### src/rtl/mult_pkg.sv
// Shared types and helpers for the sequential chunked multiplier.
package mult_pkg;

  typedef enum logic [1:0] {
    IDLE = 2'd0,
    RUN  = 2'd1,
    DONE = 2'd2
  } mult_state_t;

  // Width of a counter that must hold values 0..n-1 (minimum one bit).
  function automatic int unsigned step_w(input int unsigned n);
    return (n > 1) ? $clog2(n) : 1;
  endfunction

endpackage

### src/rtl/mult_pp_gen.sv
// Combinational partial-product generator: selects one A and one B chunk,
// multiplies them and shifts the result into its place in the full product.
module mult_pp_gen
  import mult_pkg::*;
#(
  parameter  int unsigned A_W     = 32,
  parameter  int unsigned B_W     = 32,
  parameter  int unsigned A_CHUNK = 8,
  parameter  int unsigned B_CHUNK = 16,
  localparam int unsigned IA_W    = step_w(A_W / A_CHUNK),
  localparam int unsigned IB_W    = step_w(B_W / B_CHUNK),
  localparam int unsigned P_W     = A_W + B_W
) (
  input  logic [A_W-1:0]  a,
  input  logic [B_W-1:0]  b,
  input  logic [IA_W-1:0] ia,
  input  logic [IB_W-1:0] ib,
  output logic [P_W-1:0]  pp
);

  localparam int unsigned PP_W = A_CHUNK + B_CHUNK;

  logic [A_CHUNK-1:0] a_slice;
  logic [B_CHUNK-1:0] b_slice;
  logic [PP_W-1:0]    prod;

  always_comb begin
    a_slice = A_CHUNK'(a >> (32'(ia) * A_CHUNK));
    b_slice = B_CHUNK'(b >> (32'(ib) * B_CHUNK));
    prod    = PP_W'(a_slice) * PP_W'(b_slice);
    pp      = P_W'(prod) << (32'(ia) * A_CHUNK + 32'(ib) * B_CHUNK);
  end

endmodule

### src/rtl/mult_seq_param.sv
// Multi-cycle chunked multiplier with start/busy/done handshake.
// Define MULT_SIGNED_EN to add the signed_mode port and two's-complement support.
module mult_seq_param
  import mult_pkg::*;
#(
  parameter  int unsigned A_W     = 32,
  parameter  int unsigned B_W     = 32,
  parameter  int unsigned A_CHUNK = 8,
  parameter  int unsigned B_CHUNK = 16,
  localparam int unsigned P_W     = A_W + B_W
) (
  input  logic           clk,
  input  logic           reset,
  input  logic           start,
  input  logic [A_W-1:0] a,
  input  logic [B_W-1:0] b,
`ifdef MULT_SIGNED_EN
  input  logic           signed_mode,
`endif
  output logic           busy,
  output logic           done,
  output logic [P_W-1:0] product
);

  localparam int unsigned NA     = A_W / A_CHUNK;
  localparam int unsigned NB     = B_W / B_CHUNK;
  localparam int unsigned STEPS  = NA * NB;
  localparam int unsigned STEP_W = step_w(STEPS);
  localparam int unsigned IA_W   = step_w(NA);
  localparam int unsigned IB_W   = step_w(NB);

  if ((A_W % A_CHUNK) != 0 || (B_W % B_CHUNK) != 0) begin : g_chunk_check
    $fatal(1, "mult_seq_param: A_W/B_W must be multiples of A_CHUNK/B_CHUNK");
  end

  mult_state_t state, next_state;

  logic [A_W-1:0]    a_lat, a_in;
  logic [B_W-1:0]    b_lat, b_in;
  logic [STEP_W-1:0] cnt;
  logic [IA_W-1:0]   ia;
  logic [IB_W-1:0]   ib;
  logic [P_W-1:0]    pp, sum, result;
  logic              accept, last;

`ifdef MULT_SIGNED_EN
  logic neg, neg_in, sign_a, sign_b;

  // Magnitudes are latched; the most-negative value maps onto itself as unsigned.
  always_comb begin
    sign_a = signed_mode & a[A_W-1];
    sign_b = signed_mode & b[B_W-1];
    a_in   = sign_a ? -a : a;
    b_in   = sign_b ? -b : b;
    neg_in = sign_a ^ sign_b;
  end
`else
  always_comb begin
    a_in = a;
    b_in = b;
  end
`endif

  mult_pp_gen #(
    .A_W    (A_W),
    .B_W    (B_W),
    .A_CHUNK(A_CHUNK),
    .B_CHUNK(B_CHUNK)
  ) u_pp_gen (
    .a (a_lat),
    .b (b_lat),
    .ia(ia),
    .ib(ib),
    .pp(pp)
  );

  always_comb begin
    accept = start && (state != RUN);
    last   = (cnt == STEP_W'(STEPS - 1));
    sum    = product + pp;
`ifdef MULT_SIGNED_EN
    result = (last && neg) ? -sum : sum;
`else
    result = sum;
`endif
  end

  always_ff @(posedge clk or posedge reset) begin
    if (reset) state <= IDLE;
    else       state <= next_state;
  end

  always_comb begin
    next_state = state;
    busy       = 1'b0;
    done       = 1'b0;
    case (state)
      IDLE: if (start) next_state = RUN;
      RUN: begin
        busy = 1'b1;
        if (last) next_state = DONE;
      end
      DONE: begin
        done       = 1'b1;
        next_state = start ? RUN : IDLE;
      end
      default: next_state = IDLE;
    endcase
  end

  always_ff @(posedge clk or posedge reset) begin
    if (reset) begin
      a_lat   <= '0;
      b_lat   <= '0;
      cnt     <= '0;
      ia      <= '0;
      ib      <= '0;
      product <= '0;
`ifdef MULT_SIGNED_EN
      neg     <= 1'b0;
`endif
    end else if (accept) begin
      a_lat   <= a_in;
      b_lat   <= b_in;
      cnt     <= '0;
      ia      <= '0;
      ib      <= '0;
      product <= '0;
`ifdef MULT_SIGNED_EN
      neg     <= neg_in;
`endif
    end else if (state == RUN) begin
      cnt     <= cnt + 1'b1;
      product <= result;
      // ia walks fastest; ib advances each time ia wraps.
      if (ia == IA_W'(NA - 1)) begin
        ia <= '0;
        ib <= ib + 1'b1;
      end else begin
        ia <= ia + 1'b1;
      end
    end
  end

endmodule

### config.mk
export PLATFORM = ihp-sg13g2
export DESIGN_NAME = mult_seq_param
export DESIGN_NICKNAME = d
export VERILOG_FILES = /design/src/rtl/mult_pkg.sv /design/src/rtl/mult_pp_gen.sv /design/src/rtl/mult_seq_param.sv
export SDC_FILE = /design/constraint.sdc
export NUM_CORES = 1
export LEC_CHECK = 0
export BUFFER_PORTS_ARGS = -buffer_cell sg13g2_buf_4
export CORE_MARGIN = 25
export CORE_UTILIZATION = 47
export CTS_CLUSTER_DIAMETER = 40
export DETAILED_ROUTE_END_ITERATION = 12
export GPL_TIMING_DRIVEN = 0
export PLACE_DENSITY_LB_ADDON = 0.12
export SLEW_MARGIN = 20
export SYNTH_ARGS = -nofsm -noshare
export SYNTH_HDL_FRONTEND = slang
export SYNTH_SLANG_ARGS = --single-unit
### constraint.sdc
create_clock -name clk -period 6.1 [get_ports clk]
set_input_delay 0.61 -clock clk [delete_from_list [all_inputs] [get_ports clk]]
set_output_delay 0.61 -clock clk [all_outputs]
set_load 0.01 [all_outputs]
Word level (Yosys, flattened, before mapping)
Index checks and enable logic that the tools add are counted.

Add/subtract/negate cells: 5. Multipliers: 1. Divide/modulo/power cells: 0. Order comparisons: 0. Equality and inequality tests: 7. Shift operators: 3. Mux-type cells: 16. Bitwise gates (word level): 0. Reductions and logical operators: 6.

Operators with widths (count): 64-bit two-way mux (2); 64-bit adder (1); 24-bit by 32-bit left shift with 64-bit output (1); 32-bit by 5-bit >> shifter with 16-bit output (1); 32-bit by 5-bit >> shifter with 8-bit output (1); 8-bit by 16-bit multiplier with 24-bit output (1); 2-bit two-way mux (5); 5-bit by 5-bit adder with 6-bit output (1); 1-bit two-way mux (6); 3-bit two-way mux (2); 2-bit case mux with 3 select lines (1); 2-bit equality test, second input constant (2); 2-bit != test, second input constant (2); 2-bit AND reduction (2); 2-bit nonzero test (2); 3-bit by 1-bit adder with 3-bit output, second input constant (1); 3-bit equality test, second input constant (1); 2-bit by 1-bit adder with 2-bit output, second input constant (1); 2-bit by 1-bit equality test with 1-bit output, second input constant (1); 2-bit zero test (1); 2-bit by 1-bit != test with 1-bit output, second input constant (1); 1-bit adder, second input constant (1); 1-bit logical AND (1).

Bits in registers: 136. Bits in latches: 0. Bits in writable memories: 0. Bits in read-only memories: 0. Input port bits: 67. Output and inout bits: 66. Logic and storage cells: 45. Memories kept: 0.

Longest topological paths before layout
Gate-level depths: netlist of the first run.

Word-level depth: 6. Mapped depth: 50. Depth with buffers taken out: 33.

Modules after synthesis
Synthesis of the first run repeated with hierarchy kept, for this count alone.

Cell total of the unflattened synthesis: 2326. Area total of the unflattened synthesis: 29081.5 um2.

By module, submodules not included: mult_seq_param (instances 1, cells an instance 1157, area each 16940.4 um2, seq. area each 6662.5 um2); mult_pp_gen (instances 1, cells an instance 1169, area each 12141.0 um2, seq. area each 0.0 um2).

Worst setup path after synthesis of the first run
OpenSTA, ideal clock, no wires.

Path kind: flip-flop to flip-flop. Start point: register ia[0]. End point: register product[49]. Library setup time: 126 ps. Arrival: 5116 ps. Required time: 5974 ps. Path slack: 859 ps. Cell stages (with the launch flop): 46. Path buffers: 12. Clock period less this slack: 5241 ps. Path through: dfrbpq_1 -> buf_8 -> buf_16 -> mux4_1 -> buf_8 -> nand2_2 -> xor2_1 -> xor2_1 -> xnor2_1 -> xnor2_1 -> xnor2_1 -> buf_8 -> xnor2_1 -> xnor2_1 -> mux2_1 -> a21oi_2 -> buf_8 -> or3_1 -> [10 not listed] -> a221oi_1 -> buf_2 -> o21ai_1 -> buf_4 -> a21o_1 -> buf_2 -> a21oi_1 -> nand2_1 -> a21oi_1 -> o21ai_1 -> a221oi_1 -> inv_1 -> a221oi_1 -> nor4_1 -> nor2_1 -> xnor2_1 -> nand3b_1 -> nand3_1.

Word-level cells in the longest chain between the ends: 6. Elaborated cells on any way between the ends: 7. Classes of those cells: 2 x add/sub; 1 x mul; 2 x shift; 2 x mux.

Ends and longest elaborated chain: start: declaration (RTL line mult_seq_param.sv:41) `logic [IA_W-1:0] ia;`; start signal: assignment (RTL line mult_seq_param.sv:140) `ia <= ia + 1'b1;`; 32-bit by 5-bit >> shifter with 8-bit output (RTL line mult_pp_gen.sv:28) `a_slice = A_CHUNK'(a >> (32'(ia) * A_CHUNK));`; 8-bit by 16-bit multiplier with 24-bit output (RTL line mult_pp_gen.sv:30) `prod = PP_W'(a_slice) * PP_W'(b_slice);`; 24-bit by 32-bit left shift with 64-bit output (*) (RTL line mult_pp_gen.sv:31) `pp = P_W'(prod) << (32'(ia) * A_CHUNK + 32'(ib) * B_CHUNK);`; 64-bit adder (*) (RTL line mult_seq_param.sv:80) `sum = product + pp;`; 64-bit two-way mux (*) (RTL line mult_seq_param.sv:132) `end else if (state == RUN) begin`; 64-bit two-way mux (*) (RTL line mult_seq_param.sv:122) `end else if (accept) begin`; end signal: assignment (RTL line mult_seq_param.sv:134) `product <= result;`; end: declaration (RTL line mult_seq_param.sv:22) `output logic [P_W-1:0] product`.

Every way passes the cells marked *; elsewhere a longest branch is shown, timed or not. The select of a mux whose other input is x is not followed. A chain may end at the register's enable or synchronous reset.

Worst setup path after layout of the first run
Start point: register ib. End point: register product[62].

Word-level cells in the longest chain between the ends: 6. Elaborated cells on any way between the ends: 7. Classes of those cells: 2 x add/sub; 1 x mul; 2 x shift; 2 x mux.

Ends and longest elaborated chain: start: declaration (RTL line mult_seq_param.sv:42) `logic [IB_W-1:0] ib;`; start signal: assignment (RTL line mult_seq_param.sv:138) `ib <= ib + 1'b1;`; 32-bit by 5-bit >> shifter with 16-bit output (RTL line mult_pp_gen.sv:29) `b_slice = B_CHUNK'(b >> (32'(ib) * B_CHUNK));`; 8-bit by 16-bit multiplier with 24-bit output (RTL line mult_pp_gen.sv:30); 24-bit by 32-bit left shift with 64-bit output (*) (RTL line mult_pp_gen.sv:31); 64-bit adder (*) (RTL line mult_seq_param.sv:80); 64-bit two-way mux (*) (RTL line mult_seq_param.sv:132); 64-bit two-way mux (*) (RTL line mult_seq_param.sv:122).

Marks and branches as above.

==> results of run 1 <==
## metal layers
metal   track usage  vias to the layer above  routed length [µm]
Metal4      0.01573                       24                8854
Metal1            -                    10216                   -
Metal5            0                        -                 116
Metal2       0.2774                     9575               43290
Metal3       0.1861                     1098               39360
## what timing repair did
action                                  CTS  global route
resized for setup                        93           149
pin swaps                                78           187
hold endpoints to repair                  0             0
endpoints found under the setup margin   33            23
setup buffers                           139           177
## sequential cells by signal, summed over array words and instances, names as in the netlist
name / flops
ib: 1
ia: 2
cnt: 3
product: 64
a_lat: 32
state: 2
b_lat: 32
## cells by family (layout without fill, tap and decap cells)
family	Yosys count	after routing
simple gates	1029	1029
compound gates	642	642
buf+inv	409	1001
xor+xnor	287	287
flops	136	136
mux	121	121
## layout by cell type (no fill, tap or decap), types with 7 or more instances in the layout
cell	instances
inv_1	101
nand2_1	336
a21oi_2	28
nor2b_1	26
nor3_1	50
a21oi_1	134
a221oi_1	49
and3_1	24
and4_1	9
nor4_1	20
o21ai_1	290
dfrbpq_1	135
and2_1	65
nor2_1	165
a21o_1	71
xor2_1	97
nor3_2	11
or3_1	25
nand2b_1	42
mux4_1	8
or2_1	39
buf_8	70
buf_16	27
nor2_2	14
nand3_1	81
or4_1	7
a22oi_1	66
buf_1	517
nand3b_1	25
buf_4	174
nand2_2	33
xnor2_1	190
mux2_1	112
buf_2	112
nand4_1	41
nor4_2	10
## final cells by class
class                           instances  area (µm²)  area share
Timing Repair Buffer                  553        5625      0.1415
Clock inverter                          8       43.55    0.001095
Buffer                                298        3041     0.07649
Multi-Input combinational cell       2079       22370      0.5627
Sequential cell                       136        6664      0.1676
Clock buffer                           49        1504     0.03784
Inverter                               93       506.2     0.01273
## stage by stage
| step | hold WS (ps) | TNS [ps] |
|---|---|---|
| after floorplan | 282.8 | 0 |
| after global placement | 302.5 | -735.4 |
| after detailed placement | 311.0 | -16540 |
| after CTS | 317.4 | 0 |
| after global routing | 292.3 | -2242 |
| final | 313.2 | -56.25 |
## worst max-delay path, delay by kind of cell (launching register included)
kind / cells / cell delay (ps)
buffers and inverters: 17 / 1860
multiplexers: 3 / 410
AO/OA/AOI/OAI: 18 / 2000
XOR/XNOR: 7 / 1200
flip-flops: 1 / 200
AND/OR/NAND/NOR: 4 / 380
## path summary, 6_finish.rpt
| path | from | endpoint | depth (start not counted) | slack (ps) |
|---|---|---|---|---|
| hold reg to reg | b_lat[11]$_DFFE_PP0P_ | b_lat[11]$_DFFE_PP0P_ | 1 | 310 |
| setup / recovery | ib$_DFFE_PP0P_ | product[62]$_DFFE_PP0P_ | 49 | -40 |
| max in group asynchronous | reset | product[15]$_DFFE_PP0P_ | 6 | 4420 |
| min in group asynchronous | reset | product[38]$_DFFE_PP0P_ | 4 | 920 |
| setup reg to reg | ib$_DFFE_PP0P_ | product[62]$_DFFE_PP0P_ | 49 | -40 |
| hold / removal | b_lat[11]$_DFFE_PP0P_ | b_lat[11]$_DFFE_PP0P_ | 1 | 310 |
==> flow_summary_export.csv, run 1 <==
group,metric,value,unit
floorplan,die_w,311.1,µm
place,place_inst,2885,
critical_path,max_stage_delay,230,ps
floorplan,coreArea,66870,µm²
logic_synthesis,netlist_instances,2624,
critical_path,timing.critical_path.fanout_max,8,
sta,setup_ws,-37.00,ps
logic_synthesis,yosysTopAreaCell,"dfrbpq_1",
logic_synthesis,synth.area.top_cells,"dfrbpq_1 21%, xnor2_1 8.6%, nand2_1 8.2%, o21ai_1 8.2%, mux2_1 6.4%",
sta,hold_viol_final,0,
drt,first_iter_violations,1737,
logic_synthesis,ys_seq_area_frac,0.2080,
logic_synthesis,syn_avg_cell_area,12.21,µm²
sta,setup_viol,2,
clock_network,clockRootBuffer,"buf_8",
critical_path,endpoint_kind,"flip-flop",
floorplan,initial_core_util,0.4790,
global_route,grt_usage,0.1172,
critical_path,cp_common_cell,"buf_2",
floorplan,fp.dieH,311.1,µm
global_route,grt_max_degree,17,
sta,drv_fanout,1,
clock_network,cts_made_buffers,49,
floorplan,io_pins,133,
drt,vias,20913,
logic_synthesis,yosysWarningCount,1,
floorplan,num_rows,68,
floorplan,taps,0,
logic_synthesis,ys.flop_type,"dfrbpq_1",
sta,rsz0062_at_grt,"true",
outcome,violations,"max-fanout violations, negative setup slack",
logic_synthesis,synth_comb_area_leader,"simple AND/OR/NAND/NOR gates",
clock_network,clkLatencyLatePin,400,ps
critical_path,worst_ep_arrival_time,6400,ps
logic_synthesis,synth_common_cells,"364 x nand2_1, 290 x o21ai_1, 214 x buf_1, 190 x xnor2_1, 176 x nor2_1",
logic_synthesis,synth_simple_gate_area_share,0.2782,
sta,skew,25.83,ps
drt,wirelength,91.62,mm
logic_synthesis,synth_top_area_share,0.2080,
drt,drc_errors,0,
sta,max_freq,0.1629,GHz
sta,fin_crit,6137,ps
logic_synthesis,ys_ff_latch,136,
critical_path,slowest_stage,"xnor2_1",
logic_synthesis,yosysMostFrequentCell,"nand2_1",
critical_path,cp.required,6370,ps
logic_synthesis,synthMuxAreaShare,0.07353,
finish,final_util,0.5945,
critical_path,start_kind,"flip-flop",
clock_network,cts.sinks,136,
place,placed_area,34870,µm²
clock_network,ctsHoldBuffers,0,
finish,final_area,39750,µm²
logic_synthesis,synth_xor_area_frac,0.1301,
logic_synthesis,syn_area,32030,µm²
place,routabilityCongestion,0.5670,
clock_network,clk_pin_slew,30,ps
finish,areaGrowthSynthToFinish,24.11,%
logic_synthesis,syn_nets,2691,
drt,first_pass_iters,8,
sta,tightest_slew,550.8,ps
critical_path,crit_type,"reg -> reg",
logic_synthesis,synth_compound_area_frac,0.2034,
sta,final_max_slew_viol_count,0,
place,pre_cts_slack,-1169,ps
finish,drive_gt1_frac,0.1527,
place,hpwl,72.20,mm
global_route,antenna_found_initial,0,
global_route,first_global_vias,19454,
sta,period_share,1.006,
floorplan,dieArea,96750,µm²
clock_network,cts-htree-levels,5,
clock_network,cts_tree,"done",
finish,nNetsFinal,3277,
sta,slew_headroom,0.7803,
drt,wl_per_cell,28.49,µm
global_route,overflow,0,
drt,ant_nets,0,
finish,diodes,0,
outcome,outcome,"finished with violations",
finish,final_cells,3216,
place,portBuffers,131,
drt,avgViaCountPerCell,6.503,
worst_hold_path,hold_class,"reg -> reg",
run,maxCapViolCount,0,
global_route,grt_first_pass_wirelength,133.6,mm
finish,fill_cells,3772,
clock_network,clockBufferDepth,3,
logic_synthesis,ys_types,37,
Power of run 1 is not shown: default switching activity piles up to over one toggle a cycle in this logic, so the estimate is an artifact.
==> run 2: changes to the inputs <==
--- a/config.mk
+++ b/config.mk
@@ -8,5 +8,5 @@
 export BUFFER_PORTS_ARGS = -buffer_cell sg13g2_buf_4
 export CORE_MARGIN = 25
-export CORE_UTILIZATION = 47
+export CORE_UTILIZATION = 32
 export CTS_CLUSTER_DIAMETER = 40
 export DETAILED_ROUTE_END_ITERATION = 12
==> constraint.sdc (replaced) <==
create_clock -name clk -period 6.1 [get_ports clk]
set_input_delay 0.61 -clock clk [delete_from_list [all_inputs] [get_ports clk]]
set_output_delay 0.61 -clock clk [all_outputs]
set_load 0.1 [all_outputs]
==> run 2 against run 1 <==
  * The run still ends with max-fanout violations, negative setup slack unresolved
  * Critical endpoint is now product[35]$_DFFE_PP0P_
  * First-iteration DRC count down 27%
  * Clock skew down 1.9 ps
  * Non-clock buffer count rose by 100
  * Critical path depth grew 8
  * Die area is 39% higher
  * Utilization is 18 points lower
  * Count of clock-buffer cells in the layout is the same
  * Via count increased by 0.95%
  * Highest routed layer unchanged
  * Final cell count increased by 3.1%
  * Fmax shrank 1.2%
  * Critical path type unchanged
==> flow_summary_export.csv, run 2 (synthesis results as in run 1) <==
group,metric,value,unit
outcome,outcome,"finished with violations",
outcome,violations,"max-fanout violations, negative setup slack",
critical_path,critPathBufInv,31,
critical_path,timing.critical_path.fanout_max,8,
critical_path,r2r-end,"product[35]$_DFFE_PP0P_",
floorplan,dieArea,134200,µm²
sta,slew_headroom,0.7806,
sta,hold_viol_final,0,
sta,period_share,1.019,
finish,regMostFlops,"product",
worst_hold_path,hold_class,"reg -> reg",
critical_path,start_kind,"flip-flop",
clock_network,ctsHoldBuffers,0,
finish,drive_gt1_frac,0.1641,
clock_network,cts_tree,"done",
critical_path,worst_ep_arrival_time,6390,ps
sta,rsz0062_at_grt,"true",
critical_path,reg2reg_depth,57,
run,maxCapViolCount,0,
drt,drc_errors,0,
sta,skew,23.89,ps
critical_path,crit_type,"reg -> reg",
sta,setup_viol,4,
finish,nNetsFinal,3377,
drt,ant_nets,0,
critical_path,cp_top_family,"buffers and inverters",
finish,multi_input_area,22400,µm²
drt,vias,21111,
floorplan,die_w,366.4,µm
clock_network,cts-htree-levels,5,
critical_path,cp.required,6270,ps
place,placed_area,34880,µm²
clock_network,cts_made_buffers,49,
drt,first_pass_iters,7,
worst_hold_path,hp-start,"product[18]$_DFFE_PP0P_",
critical_path,regToRegSetupSlack,-110,ps
global_route,grt_max_degree,17,
finish,final_area,41410,µm²
clock_network,cts.sinks,136,
floorplan,coreArea,99090,µm²
place,hpwl,82.86,mm
finish,areaGrowthSynthToFinish,29.30,%
finish,fill_cells,6406,
clock_network,clockBufferDepth,3,
sta,final_max_slew_viol_count,0,
finish,largestRegisters,"product x64, a_lat x32, b_lat x32",
finish,diodes,0,
place,routabilityCongestion,0.5117,
drt,first_iter_violations,1276,
finish,final_common_cell,"buf_1",
floorplan,taps,0,
clock_network,clkLatencyLatePin,320,ps
finish,ff_latch_area,6666,µm²
critical_path,cp_common_cell,"buf_1",
clock_network,clockRootBuffer,"buf_16",
finish,most-common-layout-cells,"578 x buf_1, 344 x nand2_1, 290 x o21ai_1, 190 x xnor2_1, 185 x buf_4",
finish,largest_reg_flops,64,
sta,setup_ws,-114.4,ps
drt,avgViaCountPerCell,6.366,
floorplan,io_pins,133,
global_route,grt_first_pass_wirelength,149.5,mm
worst_hold_path,min_to,"product[18]$_DFFE_PP0P_",
drt,wirelength,103.7,mm
sta,fin_crit,6214,ps
critical_path,timing.rr.start,"ia[0]$_DFFE_PP0P_",
sta,tightest_slew,550.1,ps
place,portBuffers,131,
clock_network,clk_pin_slew,20,ps
critical_path,slowest_stage,"mux4_1",
floorplan,num_rows,83,
sta,max_freq,0.1609,GHz
critical_path,max_stage_delay,240,ps
floorplan,fp.dieH,366.4,µm
sta,drv_fanout,1,
global_route,grt_usage,0.09794,
global_route,first_global_vias,20212,
drt,wl_per_cell,31.27,µm
floorplan,initial_core_util,0.3232,
critical_path,endpoint_kind,"flip-flop",
worst_hold_path,whs_path_depth,2,
global_route,overflow,0,
global_route,antenna_found_initial,0,
## run 2: cell count changes in the layout (fill, tap and decap cells not counted), moves of 8 or more
cell | previous run | this run
buf_16 | 27 | 58
nand2_2 | 33 | 25
buf_8 | 70 | 46
buf_1 | 517 | 578
buf_2 | 112 | 133
buf_4 | 174 | 185
nand2_1 | 336 | 344
## run 2: how the worst max path moves through the flow
stage | start | end | slack [ps] | depth (start not counted)
3_3_place_gp | ia[0]$_DFFE_PP0P_ | product[49]$_DFFE_PP0P_ | -420 | 43
3_5_place_dp | ia[0]$_DFFE_PP0P_ | product[62]$_DFFE_PP0P_ | -1510 | 51
6_report | ia[0]$_DFFE_PP0P_ | product[35]$_DFFE_PP0P_ | -110 | 57
4_1_cts | ia[0]$_DFFE_PP0P_ | product[62]$_DFFE_PP0P_ | -20 | 53
5_1_grt | ia[0]$_DFFE_PP0P_ | product[62]$_DFFE_PP0P_ | -550 | 52
2_1_floorplan | ia[0]$_DFFE_PP0P_ | product[62]$_DFFE_PP0P_ | 840 | 45
## run 2: timing repair
action,4_1_cts,5_1_grt
setup buffers,274,175
pin swaps,168,181
gates resized for setup,156,139
setup endpoints to repair,44,33
## run 2: layout make-up
| class | instances | share of cell area |
|---|---|---|
| inverter | 93 | 0.01222 |
| clock inverter | 8 | 0.001051 |
| multi-input combinational | 2079 | 0.5408 |
| timing repair buffer | 659 | 0.1594 |
| buffer | 292 | 0.07194 |
| clock buffer | 49 | 0.05367 |
| sequential | 136 | 0.1610 |
## run 2: per-layer routing
layer,vias to the layer above,wire (µm),track usage
Metal1,10413,-,-
Metal5,-,58,0
Metal2,9804,49830,0.2319
Metal4,13,7605,0.01002
Metal3,881,46210,0.1579
## run 2: through the flow
stage                     TNS [ps]  worst slack [ps]  instances  hold WS (ps)  utilization
after floorplan                  0             837.8       2624         282.8            -
after global placement       -2425            -422.8       2755         304.7       0.3424
after detailed placement    -29850             -1513       2886         306.1       0.3520
after CTS                   -15.42            -15.42       3204         312.7       0.4013
after global routing         -4398            -548.9       3316         320.9       0.4179
final                       -349.9            -114.4       3316         311.6       0.4179
## run 2: worst register-to-register path: cells and delay by family (launching register included)
family / cells / stage delay [ps]
and+or+nand+nor: 4 / 290
xor gates and xnor gates: 8 / 1190
DFF: 1 / 180
buffers and inverters: 31 / 2610
AOI/OAI and AO/OA: 12 / 1380
muxes: 2 / 400
Power of run 2 is left out for the same reason.
==> run 3: changes to the inputs <==
Settings changed: CTS_CLUSTER_DIAMETER 40 to 100, SYNTH_HIERARCHICAL set to 1.
==> run 3 against run 2 <==
  * The flow still finishes with violations (max-fanout violations, negative setup slack)
  * Fmax down 5.9%
  * Utilization down 0.40 points
  * Final area down 10%
  * Hold slack worse by 5.5 ps
  * Clock skew down 4.5 ps
  * Die area down 8.0%
  * First-iteration DRC count down 8.1%
  * Critical path depth up 3
  * Via count down 14%
  * Worst setup slack worse by 390 ps
  * Critical path type unchanged
==> flow_summary_export.csv, run 3 <==
group,metric,value,unit
outcome,outcome,"finished with violations",
outcome,violations,"max-fanout violations, negative setup slack",
global_route,grt_max_degree,17,
finish,regMostFlops,"product",
logic_synthesis,syn_avg_cell_area,12.50,µm²
sta,tightest_slew,503.2,ps
place,portBuffers,132,
global_route,grt-busiest-layer,"Metal2",
logic_synthesis,yosysWarningCount,4,
finish,most-common-layout-cells,"432 x buf_1, 322 x nand2_1, 275 x o21ai_1, 215 x xnor2_1, 166 x nor2_1",
logic_synthesis,syn_area,29080,µm²
logic_synthesis,yosysTopAreaCell,"dfrbpq_1",
floorplan,io_pins,133,
place,place_inst,2563,
floorplan,die_w,351.5,µm
logic_synthesis,synth.area.top_cells,"dfrbpq_1 23%, xnor2_1 11%, o21ai_1 8.6%, nand2_1 8.6%, mux2_1 6.1%",
place,pre_cts_slack,-1643,ps
finish,largestRegisters,"product x64, a_lat x32, b_lat x32",
finish,diodes,0,
critical_path,timing.rr.start,"ia[0]$_DFFE_PP0P_",
drt,vias,18124,
critical_path,crit_type,"reg -> reg",
global_route,first_global_vias,17562,
clock_network,clockBufferDepth,3,
critical_path,max_stage_delay,270,ps
logic_synthesis,ys_seq_area_frac,0.2291,
logic_synthesis,netlist_instances,2326,
finish,areaGrowthSynthToFinish,27.92,%
drt,avgViaCountPerCell,6.256,
global_route,grt_first_pass_wirelength,124.4,mm
critical_path,cp.required,6280,ps
clock_network,cts-htree-levels,5,
sta,setup_viol,39,
drt,first_pass_iters,5,
critical_path,slowest_stage,"mux4_1",
finish,final_common_cell,"buf_1",
critical_path,cp-startpoint,"ia[0]$_DFFE_PP0P_",
sta,hold_viol_final,0,
floorplan,dieArea,123500,µm²
floorplan,coreArea,89870,µm²
place,routabilityCongestion,0.5193,
logic_synthesis,syn_nets,2393,
logic_synthesis,ys_types,39,
critical_path,cp_common_cell,"buf_1",
clock_network,cts_made_buffers,49,
critical_path,timing.critical_path.fanout_max,8,
sta,setup_ws,-501.8,ps
sta,slew_headroom,0.7993,
sta,drv_fanout,1,
clock_network,clockRootBuffer,"buf_16",
finish,drive_gt1_frac,0.1546,
logic_synthesis,yosysMostFrequentCell,"nand2_1",
global_route,grt_usage,0.08750,
run,maxCapViolCount,0,
floorplan,initial_core_util,0.3236,
finish,final_cells,2897,
logic_synthesis,ys_ff_latch,136,
finish,fill_cells,5789,
sta,rsz0062_at_grt,"true",
floorplan,fp.dieH,351.5,µm
logic_synthesis,synth_top_area_share,0.2291,
drt,wirelength,84.77,mm
finish,nNetsFinal,2958,
critical_path,endpoint_kind,"flip-flop",
sta,fin_crit,6602,ps
worst_hold_path,hp-start,"cnt[2]$_DFFE_PP0P_",
clock_network,cts_tree,"done",
global_route,antenna_found_initial,0,
sta,period_share,1.082,
finish,largest_reg_flops,64,
drt,drc_errors,0,
drt,first_iter_violations,1173,
clock_network,cts.sinks,136,
floorplan,taps,0,
sta,timing.setup.tns,-9887,ps
sta,skew,19.42,ps
drt,ant_nets,0,
critical_path,worst_ep_arrival_time,6780,ps
clock_network,ctsHoldBuffers,0,
floorplan,num_rows,79,
sta,final_max_slew_viol_count,0,
sta,max_freq,0.1515,GHz
worst_hold_path,hold_class,"reg -> reg",
global_route,metal2_usage,0.2040,
logic_synthesis,synth_common_cells,"343 x nand2_1, 275 x o21ai_1, 215 x xnor2_1, 178 x nor2_1, 141 x a21oi_1",
clock_network,clk_pin_slew,20,ps
clock_network,clkLatencyLatePin,310,ps
logic_synthesis,ys.flop_type,"dfrbpq_1",
global_route,overflow,0,
critical_path,start_kind,"flip-flop",
place,hpwl,66.60,mm
sta,whs,306.1,ps
global_route,metal3_usage,0.1484,
global_route,grt_util_metal4,0.002818,
drt,wl_per_cell,29.26,µm
==> run 3: final cells by class <==
class,instances,area [µm²],area share
clock buffers,49,2223,0.05974
clock inverters,8,43.55,0.001170
multi-input cells,1937,20830,0.5599
repair buffers,523,5305,0.1426
inverters,71,390.1,0.01049
flip-flops and latches,136,6668,0.1792
plain buffers,173,1744,0.04687
==> run 3: kinds of logic after synthesis <==
| group | Yosys count | synth area share |
|---|---|---|
| AO/OA/AOI/OAI | 597 | 0.2088 |
| XOR/XNOR | 291 | 0.1452 |
| buffers and inverters | 253 | 0.07162 |
| flip-flops | 136 | 0.2291 |
| multiplexers | 106 | 0.07169 |
| AND/OR/NAND/NOR | 943 | 0.2735 |
==> run 3: repair_timing <==
action / 4_1_cts / 5_1_grt
setup buffers: 206 / 119
setup endpoints to repair: 49 / 53
pin swaps: 147 / 122
resized for setup: 130 / 83
==> run 3: worst paths after layout <==
| kind | to | slack, ps | cells past startpoint |
|---|---|---|---|
| setup / recovery | product[44]$_DFFE_PP0P_ | -500 | 60 |
| hold / removal | cnt[2]$_DFFE_PP0P_ | 310 | 2 |
| setup reg to reg | product[44]$_DFFE_PP0P_ | -500 | 60 |
| hold reg to reg | cnt[2]$_DFFE_PP0P_ | 310 | 2 |
| max in group asynchronous | b_lat[24]$_DFFE_PP0P_ | 4520 | 6 |
| min in group asynchronous | product[63]$_DFFE_PP0P_ | 840 | 3 |
==> run 3: per-layer routing <==
layer   share of wire  wire, µm
Metal5        0.00015        13
Metal2           0.49     41490
Metal4          0.045      3782
Metal3           0.47     39480
==> run 3: stage by stage <==
step,utilization,area [µm²]
finish,0.4140,37200
CTS,0.4018,36110
detailed placement,0.3534,31760
floorplan,-,29080
global route,0.4140,37200
global placement,0.3449,31000
==> run 3: critical path, delay by kind of cell, from the launching register on <==
kind	cells	cell delay [ps]
XOR/XNOR	5	750
AO/OA/AOI/OAI	8	890
AND/OR/NAND/NOR	13	1350
multiplexers	3	550
flip-flops	1	200
buffers and inverters	31	2730
Power of run 3 is left out for the same reason.
